File: config.mk
export PLATFORM = asap7
export DESIGN_NAME = can_arb_deserializer
export DESIGN_NICKNAME = d
export VERILOG_FILES = /design/src/rtl/can_pkg.sv /design/src/rtl/can_destuffer.sv /design/src/rtl/can_arb_deserializer.sv
export SDC_FILE = /design/constraint.sdc
export NUM_CORES = 1
export LEC_CHECK = 0
export BUFFER_PORTS_ARGS = -buffer_cell BUFx2_ASAP7_75t_R
export CAP_MARGIN = 20
export CORE_ASPECT_RATIO = 1.25
export CORE_MARGIN = 2.5
export CORE_UTILIZATION = 48
export CORNER = BC
export DETAILED_ROUTE_END_ITERATION = 10
export GPL_TIMING_DRIVEN = 1
export PLACE_DENSITY_LB_ADDON = 0.12
export SYNTH_ARGS = -nofsm -noshare
export SYNTH_HDL_FRONTEND = slang
export SYNTH_HIERARCHICAL = 1
export SYNTH_MINIMUM_KEEP_SIZE = 0
export SYNTH_SLANG_ARGS = --single-unit
File: constraint.sdc
# times in ps, capacitances in fF
create_clock -name clk -period 310 [get_ports clk]
set_clock_uncertainty 20 [all_clocks]
set_input_delay 31 -clock clk [delete_from_list [all_inputs] [get_ports clk]]
set_output_delay 31 -clock clk [all_outputs]
set_load 5 [all_outputs]
File: src/rtl/can_pkg.sv
// -----------------------------------------------------------------------------
// can_pkg
// Shared definitions for the CAN arbitration-field deserializer:
//   - can_state_e     : deserializer state machine encoding
//   - CAN_*_W         : base / extended identifier widths
//   - CAN_STUFF_LIMIT : identical bits after which a stuff bit follows
//   - CAN_POS_*       : destuffed bit positions of SRR/RTR, IDE and extended RTR
//   - can_run_full()  : true when the run tracker says the next sample is stuffing
// -----------------------------------------------------------------------------
package can_pkg;

  typedef enum logic [2:0] {
    ST_WAIT_IDLE = 3'd0,
    ST_IDLE      = 3'd1,
    ST_BASE      = 3'd2,
    ST_EXT       = 3'd3,
    ST_DONE      = 3'd4
  } can_state_e;

  localparam int CAN_BASE_ID_W   = 11;
  localparam int CAN_EXT_ID_W    = 18;
  localparam int CAN_STUFF_LIMIT = 5;
  localparam int CAN_BIT_CNT_W   = 6;

  // Destuffed data-bit positions, counted from the first identifier bit
  localparam logic [CAN_BIT_CNT_W-1:0] CAN_POS_SRR     = 6'd11;
  localparam logic [CAN_BIT_CNT_W-1:0] CAN_POS_IDE     = 6'd12;
  localparam logic [CAN_BIT_CNT_W-1:0] CAN_POS_RTR_EXT = 6'd31;

  function automatic logic can_run_full(input logic [2:0] run);
    return (run == 3'(CAN_STUFF_LIMIT));
  endfunction

endpackage

File: src/rtl/can_destuffer.sv
// -----------------------------------------------------------------------------
// can_destuffer
// Tracks the run of identical bits on the receive line and classifies each
// sample-point as a data bit or a stuff bit.
//
// Optional feature macro: CAN_STUFF_CHECK_EN
//   defined   -> o_stuff_viol flags a stuff bit equal to the preceding bit
//   undefined -> stuff bits are dropped unchecked, o_stuff_viol is 0
//
// Ports:
//   clk, reset     : clock, synchronous active-high reset
//   i_sp           : sample-point strobe
//   i_rx           : sampled receive line
//   i_seed         : SOF accepted this sample; seed tracker with last=0, run=1
//   i_active       : deserializer is inside the arbitration field
//   o_data_valid   : this sample is a data bit (not stuffing)
//   o_stuff_viol   : this sample is a stuff bit that violates the rule
// -----------------------------------------------------------------------------
module can_destuffer
  import can_pkg::*;
(
  input  logic clk,
  input  logic reset,
  input  logic i_sp,
  input  logic i_rx,
  input  logic i_seed,
  input  logic i_active,
  output logic o_data_valid,
  output logic o_stuff_viol
);

  logic       r_last;
  logic [2:0] r_run;
  logic       w_stuff_slot;

  // After CAN_STUFF_LIMIT identical bits the next sample is stuffing
  assign w_stuff_slot = can_run_full(r_run);

  // Run tracker: last bit value and length of the current run
  always_ff @(posedge clk) begin
    if (reset) begin
      r_last <= 1'b0;
      r_run  <= 3'd0;
    end else if (i_sp && i_seed) begin
      // The SOF itself is the first dominant bit of the first run
      r_last <= 1'b0;
      r_run  <= 3'd1;
    end else if (i_sp && i_active) begin
      if (w_stuff_slot) begin
        // A stuff bit starts a fresh run with its own value
        r_last <= i_rx;
        r_run  <= 3'd1;
      end else if (i_rx == r_last) begin
        r_run  <= r_run + 3'd1;
      end else begin
        r_last <= i_rx;
        r_run  <= 3'd1;
      end
    end
  end

  // Per-sample classification strobes
  always_comb begin
    o_data_valid = i_sp & i_active & ~w_stuff_slot;
`ifdef CAN_STUFF_CHECK_EN
    o_stuff_viol = i_sp & i_active & w_stuff_slot & (i_rx == r_last);
`else
    o_stuff_viol = 1'b0;
`endif
  end

endmodule

File: src/rtl/can_arb_deserializer.sv
// -----------------------------------------------------------------------------
// can_arb_deserializer
// Front end of the CAN identifier block: waits for bus idle, detects SOF,
// removes stuff bits and shifts the arbitration field into parallel
// registers. F_IDF (active low) marks the captured field as valid.
//
// Optional feature macro: CAN_STUFF_CHECK_EN (stuff-violation detection;
// without it STUFF_ERR stays 0).
//
// Parameters:
//   IDLE_BITS : consecutive recessive samples needed before SOF is accepted
// Ports:
//   clk       : system clock
//   reset     : synchronous, active-high
//   SP        : sample-point strobe, one clk wide
//   RX        : receive line (0 dominant, 1 recessive)
//   IDF       : 11-bit base identifier
//   IDF_EX    : 18-bit extended identifier (0 for standard frames)
//   IDE       : captured IDE bit
//   RTR       : captured RTR bit
//   F_IDF     : 0 = arbitration field complete, outputs valid
//   STUFF_ERR : one-clk pulse on a stuff violation
// -----------------------------------------------------------------------------
module can_arb_deserializer
  import can_pkg::*;
#(
  parameter int IDLE_BITS = 11
) (
  input  logic                     clk,
  input  logic                     reset,
  input  logic                     SP,
  input  logic                     RX,
  output logic [CAN_BASE_ID_W-1:0] IDF,
  output logic [CAN_EXT_ID_W-1:0]  IDF_EX,
  output logic                     IDE,
  output logic                     RTR,
  output logic                     F_IDF,
  output logic                     STUFF_ERR
);

  localparam int                IDLE_W    = $clog2(IDLE_BITS + 1);
  localparam logic [IDLE_W-1:0] IDLE_LAST = IDLE_W'(IDLE_BITS - 1);

  can_state_e                 r_state;
  logic [IDLE_W-1:0]          r_idle_cnt;
  logic [CAN_BIT_CNT_W-1:0]   r_bit_cnt;
  logic [CAN_BASE_ID_W-1:0]   r_idf;
  logic [CAN_EXT_ID_W-1:0]    r_idf_ex;
  logic                       r_ide;
  logic                       r_rtr;
  logic                       r_srr;
  logic                       r_f_idf;
  logic                       r_stuff_err;

  logic w_seed;
  logic w_active;
  logic w_dv;
  logic w_viol;

  assign w_seed   = (r_state == ST_IDLE) & ~RX;
  assign w_active = (r_state == ST_BASE) | (r_state == ST_EXT);

  can_destuffer u_destuffer (
    .clk          (clk),
    .reset        (reset),
    .i_sp         (SP),
    .i_rx         (RX),
    .i_seed       (w_seed),
    .i_active     (w_active),
    .o_data_valid (w_dv),
    .o_stuff_viol (w_viol)
  );

  // Frame state machine, idle counter and arbitration-field capture
  always_ff @(posedge clk) begin
    if (reset) begin
      r_state     <= ST_WAIT_IDLE;
      r_idle_cnt  <= '0;
      r_bit_cnt   <= '0;
      r_idf       <= '0;
      r_idf_ex    <= '0;
      r_ide       <= 1'b0;
      r_rtr       <= 1'b0;
      r_srr       <= 1'b0;
      r_f_idf     <= 1'b1;
      r_stuff_err <= 1'b0;
    end else begin
      r_stuff_err <= 1'b0;
      if (SP) begin
        case (r_state)
          // Both states wait for IDLE_BITS recessive samples in a row;
          // DONE keeps the captured outputs while doing so
          ST_WAIT_IDLE, ST_DONE: begin
            if (RX) begin
              if (r_idle_cnt == IDLE_LAST) begin
                r_idle_cnt <= '0;
                r_state    <= ST_IDLE;
              end else begin
                r_idle_cnt <= r_idle_cnt + IDLE_W'(1);
              end
            end else begin
              r_idle_cnt <= '0;
            end
          end

          ST_IDLE: begin
            if (!RX) begin
              r_state   <= ST_BASE;
              r_f_idf   <= 1'b1;
              r_bit_cnt <= '0;
              r_idf     <= '0;
              r_idf_ex  <= '0;
              r_srr     <= 1'b0;
            end
          end

          ST_BASE: begin
            if (w_viol) begin
              r_stuff_err <= 1'b1;
              r_state     <= ST_WAIT_IDLE;
              r_idle_cnt  <= '0;
            end else if (w_dv) begin
              if (r_bit_cnt < CAN_POS_SRR) begin
                r_idf <= {r_idf[CAN_BASE_ID_W-2:0], RX};
              end else if (r_bit_cnt == CAN_POS_SRR) begin
                // RTR for standard frames, SRR for extended ones; decided by IDE
                r_srr <= RX;
              end else begin
                r_ide <= RX;
                if (RX) begin
                  r_state <= ST_EXT;
                end else begin
                  r_rtr      <= r_srr;
                  r_idf_ex   <= '0;
                  r_f_idf    <= 1'b0;
                  r_idle_cnt <= '0;
                  r_state    <= ST_DONE;
                end
              end
              r_bit_cnt <= r_bit_cnt + 6'd1;
            end
          end

          ST_EXT: begin
            if (w_viol) begin
              r_stuff_err <= 1'b1;
              r_state     <= ST_WAIT_IDLE;
              r_idle_cnt  <= '0;
            end else if (w_dv) begin
              if (r_bit_cnt < CAN_POS_RTR_EXT) begin
                r_idf_ex  <= {r_idf_ex[CAN_EXT_ID_W-2:0], RX};
                r_bit_cnt <= r_bit_cnt + 6'd1;
              end else begin
                r_rtr      <= RX;
                r_f_idf    <= 1'b0;
                r_idle_cnt <= '0;
                r_state    <= ST_DONE;
              end
            end
          end

          default: begin
            r_state    <= ST_WAIT_IDLE;
            r_idle_cnt <= '0;
          end
        endcase
      end
    end
  end

  assign IDF       = r_idf;
  assign IDF_EX    = r_idf_ex;
  assign IDE       = r_ide;
  assign RTR       = r_rtr;
  assign F_IDF     = r_f_idf;
  assign STUFF_ERR = r_stuff_err;

endmodule
==> results of run 1 <==
## critical path: stages (launching register included)
cell and delay [ps]:
DFFHQNx1 48, INVx1 19, AND3x1 26, NOR2x1 20, AO22x2 30, OA211x2 48, NAND3x2 44, AO21x2 21
## routing by layer
metal | track usage | share of wire | up-vias
M1 | - | - | 1323
M2 | 0.1054 | 0.38 | 1704
M3 | 0.1027 | 0.49 | 134
M4 | 0.02506 | 0.10 | 19
M5 | 0.01053 | 0.023 | 0
M6 | 0 | 0 | 0
M7 | 0 | 0 | -
## flip-flops by register name, indices dropped and copies added, names as in the netlist, 3 cells and up
name / flops
IDF_EX: 18
IDF: 11
u_destuffer/r_run: 3
r_bit_cnt: 6
r_idle_cnt: 4
r_state: 3
## area by class of cell
type / count / area (um2)
multi-input combinational: 228 / 24.71
clock inverter: 1 / 0.1166
tie: 1 / 0.04374
clock buffer: 7 / 0.8311
timing repair buffer: 46 / 3.528
sequential: 51 / 14.87
inverter: 60 / 2.624
tap: 76 / 2.216
fill: 499 / 38.04
## cell usage after synthesis
cell type	count
AO21x1	27
NOR3x2	1
OR4x1	18
OR2x2	6
XNOR2x1	1
NAND3x2	1
BUFx2	16
AOI211x1	2
BUFx4f	1
OA21x2	15
AND5x1	5
NOR2x2	1
DFFHQNx1	51
NOR2x1	24
TIELOx1	1
AO21x2	11
AOI221x1	2
OR3x1	10
OA211x2	7
AO22x2	1
AO221x1	1
AND3x1	17
AND4x1	14
BUFx3	1
OR5x2	1
OA31x2	6
NAND2x1	8
AOI21x1	18
OAI22x1	3
AO31x2	2
AO22x1	1
AND4x2	7
INVx1	60
BUFx6f	3
OAI21x1	5
AND2x2	6
OR5x1	3
NAND2x2	3
OR3x2	1
## kinds of logic after synthesis
group | synth area share
buffers and inverters | 0.1006
AO/OA/AOI/OAI | 0.2704
AND/OR/NAND/NOR | 0.2866
other | 0.0009927
flip-flops | 0.3375
XOR/XNOR | 0.003971
## where the power goes
part           switching (uW)  internal [uW]
Sequential              0.581            247
Clock                    86.3           69.7
Combinational            14.8           6.27
Total                     102            323
## final timing paths
path / to / slack (ps) / depth (start not counted)
setup / recovery: IDF_EX[2] / 22 / 7
hold / removal: u_destuffer/r_run[1] / 4 / 3
setup reg to reg: IDF_EX[2] / 22 / 7
hold reg to reg: F_IDF / 17 / 1
## through the flow
step | total power [uW] | setup WS [ps]
after global placement | 277.9 | 30.58
after floorplan | 274.5 | 28.28
final | 424.8 | 22.07
after detailed placement | 277.9 | 26.69
after global routing | 434.6 | 15.91
after CTS | 427.2 | 25.58
==> run summary, run 1 <==
Core ar. -> 86.98 um2
Hold Startpoint -> SP
Sink Count -> 51
Wire length per cell -> 1.879 um
Placed instance count -> 460
Final net count -> 397
Hold Slack -> 3.894 ps
Hold-fix buffers, CTS -> 1
Slew margin rel. -> 0.5954
Fin. Hold Viols -> 0
H-tree Lvls -> 2
Worst min path class -> in -> reg
M4 WL -> 90 um
Element type at the critical path end -> register
First-pass GRT wire length -> 1436 um
Vias per cell -> 6.766
DRC -> 0
Worst skew pair latency -> 44 ps
Max VDD drop -> 2.539 mV
Most frequent cells in the layout -> 60 x INVx1, 51 x DFFHQNx1, 43 x BUFx2, 27 x AO21x1, 24 x NOR2x1
RSZ-0062 raised after global routing -> no
HPWL after DPL -> 644.4 um
Syn Std Cell Area -> 44.06 um2
Area grow syn2layout -> 11.08%
Final Cell Area -> 48.95 um2
Distinct cell type count of the synthesized netlist -> 39
Num rows -> 38
Total global-route track usage -> 0.05034
Bufs on Longest Clock Path -> 2
Mean area per synthesized cell -> 0.1221 um2
Remaining global-route overflow -> 0
CTS Buf Count -> 5
Die area -> 213.2 um2
Setup-failing EPs final -> 0
Final min period -> 287.9 ps
Die height -> 15.71 um
YS warnings -> 33
Commonest non-fill, non-tap cell in the layout -> INVx1
Die width -> 13.57 um
Routability cong. -> 0.5391
Postcts setup bufs -> 0
Slew of the pin with the lowest slew margin -> 129.5 ps
Vias -> 3180
Reg-to-reg startpoint -> u_destuffer/r_run[0]
Placed cell area -> 47.85 um2
LEAKAGE -> 0.03123 uW
Final Slew Violations -> 0
Nature of the critical path startpoint -> register
Share of layout cells above drive strength 1 -> 0.3122
DRT Pass-1 Iters -> 2
Yosys top cell area share -> 0.3375
Vias in the first global route -> 3036
Sum Neg Setup Slack -> 0 ps
DR WL M3 -> 434 um
Largest net degree at the start of global routing -> 45
CP required -> 326 ps
Critical-path maximum fanout -> 19
Port-buffer cells -> 36
Root Driver -> BUFx2
Clock slew at reported path FFs -> 34 ps
F_max -> 3473 MHz
Max cap viols -> 0
ANT nets after route -> 0
Area leader, netlist -> DFFHQNx1
Sequential fraction of the synthesis area -> 0.3375
Post-synth net total -> 365
CP startpoint -> u_destuffer/r_run[0]
Post-route insts no fill -> 470
Initial Utilization -> 0.5065
Total wire length -> 883 um
Starting DRT DRC Count -> 114
Period utilization -> 0.9288
#FFs+latches synth -> 51
I/O pin total -> 37
Crit Path Class -> reg -> reg
M2 WL -> 337 um
Outcome -> finished, final reports clean
Cell Pwr Density -> 8678 nW/um2
Synth Instances -> 361
Ant. Diodes -> 0
Final core occ -> 0.5627
WP data arrival -> 304 ps
PostCTS Resize Cnt -> 0
CTS tree -> built
Synth area leaders -> DFFHQNx1 34%, INVx1 6.0%, AO21x1 5.4%
Power figures use the tool's default switching activity.
==> run 2, diff against run 1 <==
==> constraint.sdc (replaced) <==
# times in ps, capacitances in fF
create_clock -name clk -period 310 [get_ports clk]
set_clock_uncertainty 20 [all_clocks]
set_input_delay 46.5 -clock clk [delete_from_list [all_inputs] [get_ports clk]]
set_output_delay 46.5 -clock clk [all_outputs]
set_load 5 [all_outputs]
==> run 2 against run 1 <==
Effect of this change: critical path depth is 1 higher; non-clock buffer count is 2 lower; global-route usage hardly changed; register-to-register slack lost 7 ps; via count is essentially flat; sequential power barely moved; cell count fell by 0.43%.
==> run summary, run 2 (synthesized netlist as in run 1, its figures left out) <==
Remaining global-route overflow -> 0 (unchanged)
Die height -> 15.71 um (unchanged)
Max VDD drop -> 3.069 mV (+21%)
Largest net degree at the start of global routing -> 26 (-42%)
Wire length per cell -> 1.885 um (+0.31%)
Comb power frac -> 0.052 (+0.002)
Sink Count -> 51 (unchanged)
Register Area -> 14.87 um2 (unchanged)
Max cap viols -> 0 (unchanged)
Num rows -> 38 (unchanged)
Outcome -> finished, final reports clean
Area grow syn2layout -> 9.960%
Worst min path class -> in -> reg
RSZ-0062 raised after global routing -> no
Vias per cell -> 6.797 (+0.46%)
DRT Pass-1 Iters -> 4 (+2)
Most frequent cells in the layout -> 60 x INVx1, 51 x DFFHQNx1, 41 x BUFx2, 27 x AO21x1, 24 x NOR2x1
Total global-route track usage -> 0.05050 (+0.0001579)
Share of layout cells above drive strength 1 -> 0.3087 (-0.003509)
CP delay by family, top -> simple AND/OR/NAND/NOR gates
Routability cong. -> 0.5365 (-0.48%)
Starting DRT DRC Count -> 80 (-30%)
Pint -> 283.9 uW (-12%)
Root Driver -> BUFx2
CTS tree -> built
Worst path bufs/invs -> 1 (unchanged)
Final min period -> 295.4 ps (+7.476 ps)
Port-buffer cells -> 36 (unchanged)
Crit Path Class -> reg -> reg
Cell Pwr Density -> 8061 nW/um2 (-7.1%)
M4 WL -> 93 um (+3.3%)
Seq pwr share -> 0.635 (+0.052)
Switching pwr -> 106.6 uW (+4.8%)
Hold-fix buffers, CTS -> 0 (-1)
Vias -> 3181 (+0.031%)
Sum Neg Setup Slack -> 0 ps (unchanged)
Slowest-stage cell, CP -> OA211x2
Ant. Diodes -> 0 (unchanged)
Slew margin rel. -> 0.6933 (+0.09797)
Net Sw Frac -> 0.2729 (+0.03355)
CTS Buf Count -> 5 (unchanged)
Final Slew Violations -> 0 (unchanged)
Area of the multi-input gates -> 24.71 um2 (unchanged)
LEAKAGE -> 0.03071 uW (-1.7%)
Slew of the pin with the lowest slew margin -> 98.14 ps (-31.35 ps)
Critical path cell sequence -> INVx1, AND2x2, NAND2x2, NOR2x1, AO22x2, OA211x2, NAND3x2, AO21x2
Placed instance count -> 460 (unchanged)
Period utilization -> 0.9529 (+0.02412)
First-pass GRT wire length -> 1433 um (-0.21%)
Critical-path maximum fanout -> 19 (unchanged)
CP required -> 327 ps (about the same)
I/O pin total -> 37 (unchanged)
Die area -> 213.2 um2 (unchanged)
Element type at the critical path end -> register
Die width -> 13.57 um (unchanged)
Core ar. -> 86.98 um2 (unchanged)
Nature of the critical path startpoint -> register
Initial Utilization -> 0.5065 (unchanged)
Final Cell Area -> 48.45 um2 (-1.0%)
Placed cell area -> 47.79 um2 (-0.12%)
H-tree Lvls -> 2 (unchanged)
Fin. Hold Viols -> 0 (unchanged)
Final net count -> 395 (-0.50%)
Clock slew at reported path FFs -> 37 ps (+3 ps)
F_max -> 3385 MHz (-2.5%)
ANT nets after route -> 0 (unchanged)
Bufs on Longest Clock Path -> 2 (unchanged)
Vias in the first global route -> 2980 (-1.8%)
Clk network pwr share -> 0.313 (-0.054)
PostCTS Resize Cnt -> 0 (unchanged)
Commonest non-fill, non-tap cell in the layout -> INVx1
Postcts setup bufs -> 0 (unchanged)
Worst skew pair latency -> 46 ps (+2 ps)
HPWL after DPL -> 658.8 um (+2.2%)
Filler cells -> 521 (+4.4%)
Total power -> 390.5 uW (-8.1%)
Setup-failing EPs final -> 0 (unchanged)
Post-route insts no fill -> 468 (-0.43%)
Total wire length -> 882 um (-0.11%)
M2 WL -> 337 um (unchanged)
Max reg flops -> 18 (unchanged)
Slowest Stage Delay on Critical Path -> 49 ps (about the same)
WP data arrival -> 313 ps (+9 ps)
DR WL M3 -> 429 um (-1.2%)
DRC -> 0 (unchanged)
==> run 2: changes by cell type in the layout (fill, tap and decap cells not counted) <==
cell    previous run  this run
BUFx12             2         0
BUFx2             43        41
BUFx3              7         8
BUFx6f             1         0
INVx3              0         1
INVx5              0         1
==> run 2: final cells by class <==
cell class | count | area share
clock buffer | 5 | 0.007523
clock inverter | 3 | 0.006019
timing repair buffer | 44 | 0.06861
inverter | 60 | 0.05417
multi-input combinational | 228 | 0.5101
sequential | 51 | 0.3070
tap | 76 | 0.04574
tie | 1 | 0.0009028
==> run 2: path summary, 6_finish.rpt <==
| check | cells after the start | slack (ps) | endpoint | from |
|---|---|---|---|---|
| min reg2reg | 1 | 18 | F_IDF | F_IDF |
| max | 8 | 15 | IDF_EX[17] | r_state[1] |
| min | 2 | 13 | u_destuffer/r_last | RX |
| max reg2reg | 8 | 15 | IDF_EX[17] | r_state[1] |
==> run 2: metrics by stage <==
step / worst slack, ps / utilization / hold WS, ps
after global routing: 1.473 / 0.5570 / 11.46
after detailed placement: 16.47 / 0.5494 / 16.01
final: 14.59 / 0.5570 / 12.93
after global placement: 17.34 / 0.5494 / 15.89
after floorplan: 28.28 / - / 14.16
after CTS: 15.63 / 0.5570 / 12.40
==> run 2: worst register-to-register path: cells and delay by family (launching register included) <==
kind | cells | stage delay (ps)
AND/OR/NAND/NOR | 4 | 112
buffers and inverters | 1 | 9
AO/OA/AOI/OAI | 3 | 102
flip-flops | 1 | 45
==> run 2: layer usage <==
metal / track usage / share of wire
M4: 0.02713 / 0.11
M3: 0.09897 / 0.49
M5: 0.01203 / 0.025
M6: 0 / 0
M2: 0.1075 / 0.38
M7: 0 / 0
==> run 2: power groups by stage <==
stage	registers [uW]	logic [uW]	clock network, uW
after floorplan	257	17.3	0
after global placement	257	20.5	0
after detailed placement	257	20.5	0
after CTS	248	20.5	124
after global routing	248	21.4	130
final	248	20.5	122
==> run 3, diff against run 2 <==
--- a/config.mk
+++ b/config.mk
@@ -14,6 +14,7 @@
 export DETAILED_ROUTE_END_ITERATION = 10
 export GPL_TIMING_DRIVEN = 1
 export PLACE_DENSITY_LB_ADDON = 0.12
+export SKIP_CTS_REPAIR_TIMING = 1
 export SYNTH_ARGS = -nofsm -noshare
 export SYNTH_HDL_FRONTEND = slang
 export SYNTH_HIERARCHICAL = 1
==> constraint.sdc (replaced) <==
# times in ps, capacitances in fF
create_clock -name clk -period 345 [get_ports clk]
set_clock_uncertainty 20 [all_clocks]
set_input_delay 51.75 -clock clk [delete_from_list [all_inputs] [get_ports clk]]
set_output_delay 51.75 -clock clk [all_outputs]
set_load 5 [all_outputs]
==> run 3 against run 2 <==
Effect of this change: register-to-register slack gained 19 ps; wire length decreased by 0.11%; first-iteration DRC count decreased by 5.0%; critical path depth did not move; clock power rose by 61%; utilization is 0.60 points higher.
==> run summary, run 3 (synthesized netlist as in run 1, its figures left out) <==
Clk network pwr share -> 0.448 (+0.135)
Starting DRT DRC Count -> 76 (-5.0%)
Num rows -> 38 (unchanged)
Final min period -> 311.3 ps (+15.94 ps)
Pint -> 344.6 uW (+21%)
Setup-failing EPs final -> 0 (unchanged)
Hold Startpoint -> F_IDF
Filler cells -> 523 (+0.38%)
Max cap viols -> 0 (unchanged)
HPWL after DPL -> 647.9 um (-1.7%)
Max VDD drop -> 3.066 mV (about the same)
Total wire length -> 881 um (-0.11%)
Ant. Diodes -> 0 (unchanged)
Slew margin rel. -> 0.6750 (-0.01831)
CTS tree -> built
Crit Path Class -> reg -> reg
Final Slew Violations -> 0 (unchanged)
Port-buffer cells -> 36 (unchanged)
Slowest Stage Delay on Critical Path -> 48 ps (about the same)
Largest net degree at the start of global routing -> 26 (unchanged)
Slew of the pin with the lowest slew margin -> 104.0 ps (+5.859 ps)
ANT nets after route -> 0 (unchanged)
Die width -> 13.57 um (unchanged)
Sink Count -> 51 (unchanged)
Vias -> 3199 (+0.57%)
First-pass GRT wire length -> 1422 um (-0.77%)
Vias in the first global route -> 2966 (-0.47%)
DRT Pass-1 Iters -> 2 (-2)
Reg-to-reg startpoint -> r_state[1]
Cell Pwr Density -> 8923 nW/um2 (+11%)
H-tree Lvls -> 2 (unchanged)
Root Driver -> BUFx2
Wire length per cell -> 1.899 um (+0.75%)
Die height -> 15.71 um (unchanged)
Share of layout cells above drive strength 1 -> 0.3015 (-0.007127)
Element type at the critical path end -> register
Routability cong. -> 0.5491 (+2.3%)
Slowest-stage cell, CP -> OA211x2
Nature of the critical path startpoint -> register
Fin. Hold Viols -> 0 (unchanged)
Switching pwr -> 92.38 uW (-13%)
Core ar. -> 86.98 um2 (unchanged)
Area grow syn2layout -> 11.15%
CTS Buf Count -> 5 (unchanged)
Worst skew pair latency -> 45 ps (about the same)
LEAKAGE -> 0.03121 uW (+1.6%)
Max reg flops -> 18 (unchanged)
Worst path bufs/invs -> 1 (unchanged)
DRC -> 0 (unchanged)
Critical path cell sequence -> INVx1, AND2x2, NAND2x2, NOR2x1, AO22x2, OA211x2, NAND3x2, AO21x2
Commonest non-fill, non-tap cell in the layout -> INVx1
WP data arrival -> 328 ps (+16 ps)
I/O pin total -> 37 (unchanged)
CP startpoint -> r_state[1]
Net Sw Frac -> 0.2114 (-0.06149)
CP required -> 362 ps (+35 ps)
Final net count -> 391 (-1.0%)
Period utilization -> 0.9024 (-0.05049)
Remaining global-route overflow -> 0 (unchanged)
Total global-route track usage -> 0.05011 (-0.0003835)
Die area -> 213.2 um2 (unchanged)
RSZ-0062 raised after global routing -> no
Outcome -> finished, final reports clean
Vias per cell -> 6.894 (+1.4%)
Clock slew at reported path FFs -> 36 ps (about the same)
CP delay by family, top -> simple AND/OR/NAND/NOR gates
Bufs on Longest Clock Path -> 2 (unchanged)
Initial Utilization -> 0.5065 (unchanged)
Most frequent cells in the layout -> 60 x INVx1, 51 x DFFHQNx1, 41 x BUFx2, 27 x AO21x1, 24 x NOR2x1
Worst min path class -> reg -> reg
Critical-path maximum fanout -> 19 (unchanged)
Seq pwr share -> 0.509 (-0.126)
Sum Neg Setup Slack -> 0 ps (unchanged)
Total power -> 437.0 uW (+12%)
Comb power frac -> 0.042 (-0.010)
F_max -> 3212 MHz (-5.1%)
-- run 3: changes by cell type in the layout (fill, tap and decap cells not counted) --
cell and delta:
BUFx3 -5, INVx6 -1, BUFx12 +1, INVx5 -1
BUFx24 +2, BUFx6f +1, INVx3 -1
-- run 3: through the flow --
| step | worst slack (ps) | hold WS, ps | std cells | utilization | instance area [um2] |
|---|---|---|---|---|---|
| after floorplan | 63.28 | 14.16 | 361 | - | 44.06 |
| after global placement | 40.16 | 15.35 | 456 | 0.5461 | 47.50 |
| after detailed placement | 38.41 | 16.33 | 456 | 0.5461 | 47.50 |
| after CTS | 34.77 | 18.09 | 464 | 0.5630 | 48.97 |
| after global routing | 19.83 | 16.92 | 464 | 0.5630 | 48.97 |
| final | 33.66 | 17.37 | 464 | 0.5630 | 48.97 |
-- run 3: power by group through the flow --
stage / clock network (uW) / logic [uW] / registers (uW)
detailed placement: 0 / 18.4 / 231
global route: 203 / 19.2 / 223
finish: 196 / 18.4 / 223
floorplan: 0 / 15.5 / 231
CTS: 197 / 18.5 / 223
global placement: 0 / 18.4 / 231
-- run 3: final cells by class --
class / count / area [um2] / share of cell area
multi-input cells: 228 / 24.71 / 0.5046
clock buffers: 8 / 1.473 / 0.03007
tie cells: 1 / 0.04374 / 0.0008931
repair buffers: 40 / 3.033 / 0.06192
inverters: 60 / 2.624 / 0.05359
flip-flops and latches: 51 / 14.87 / 0.3037
well taps: 76 / 2.216 / 0.04525
-- run 3: per-layer routing --
layer / up-vias / track usage / part of all wire / routed length [um]
M6: 0 / 0 / 0 / 0
M7: - / 0 / 0 / 0
M3: 124 / 0.1006 / 0.49 / 436
M4: 21 / 0.02638 / 0.092 / 81
M5: 0 / 0.01241 / 0.025 / 22
M1: 1312 / - / - / -
M2: 1742 / 0.1039 / 0.39 / 340
-- run 3: worst paths after layout --
kind,cells after the start,slack (ps),to
worst max-delay path,8,34,IDF_EX[14]
worst min-delay path,1,17,F_IDF
worst max register to register,8,34,IDF_EX[14]
worst min register to register,1,17,F_IDF
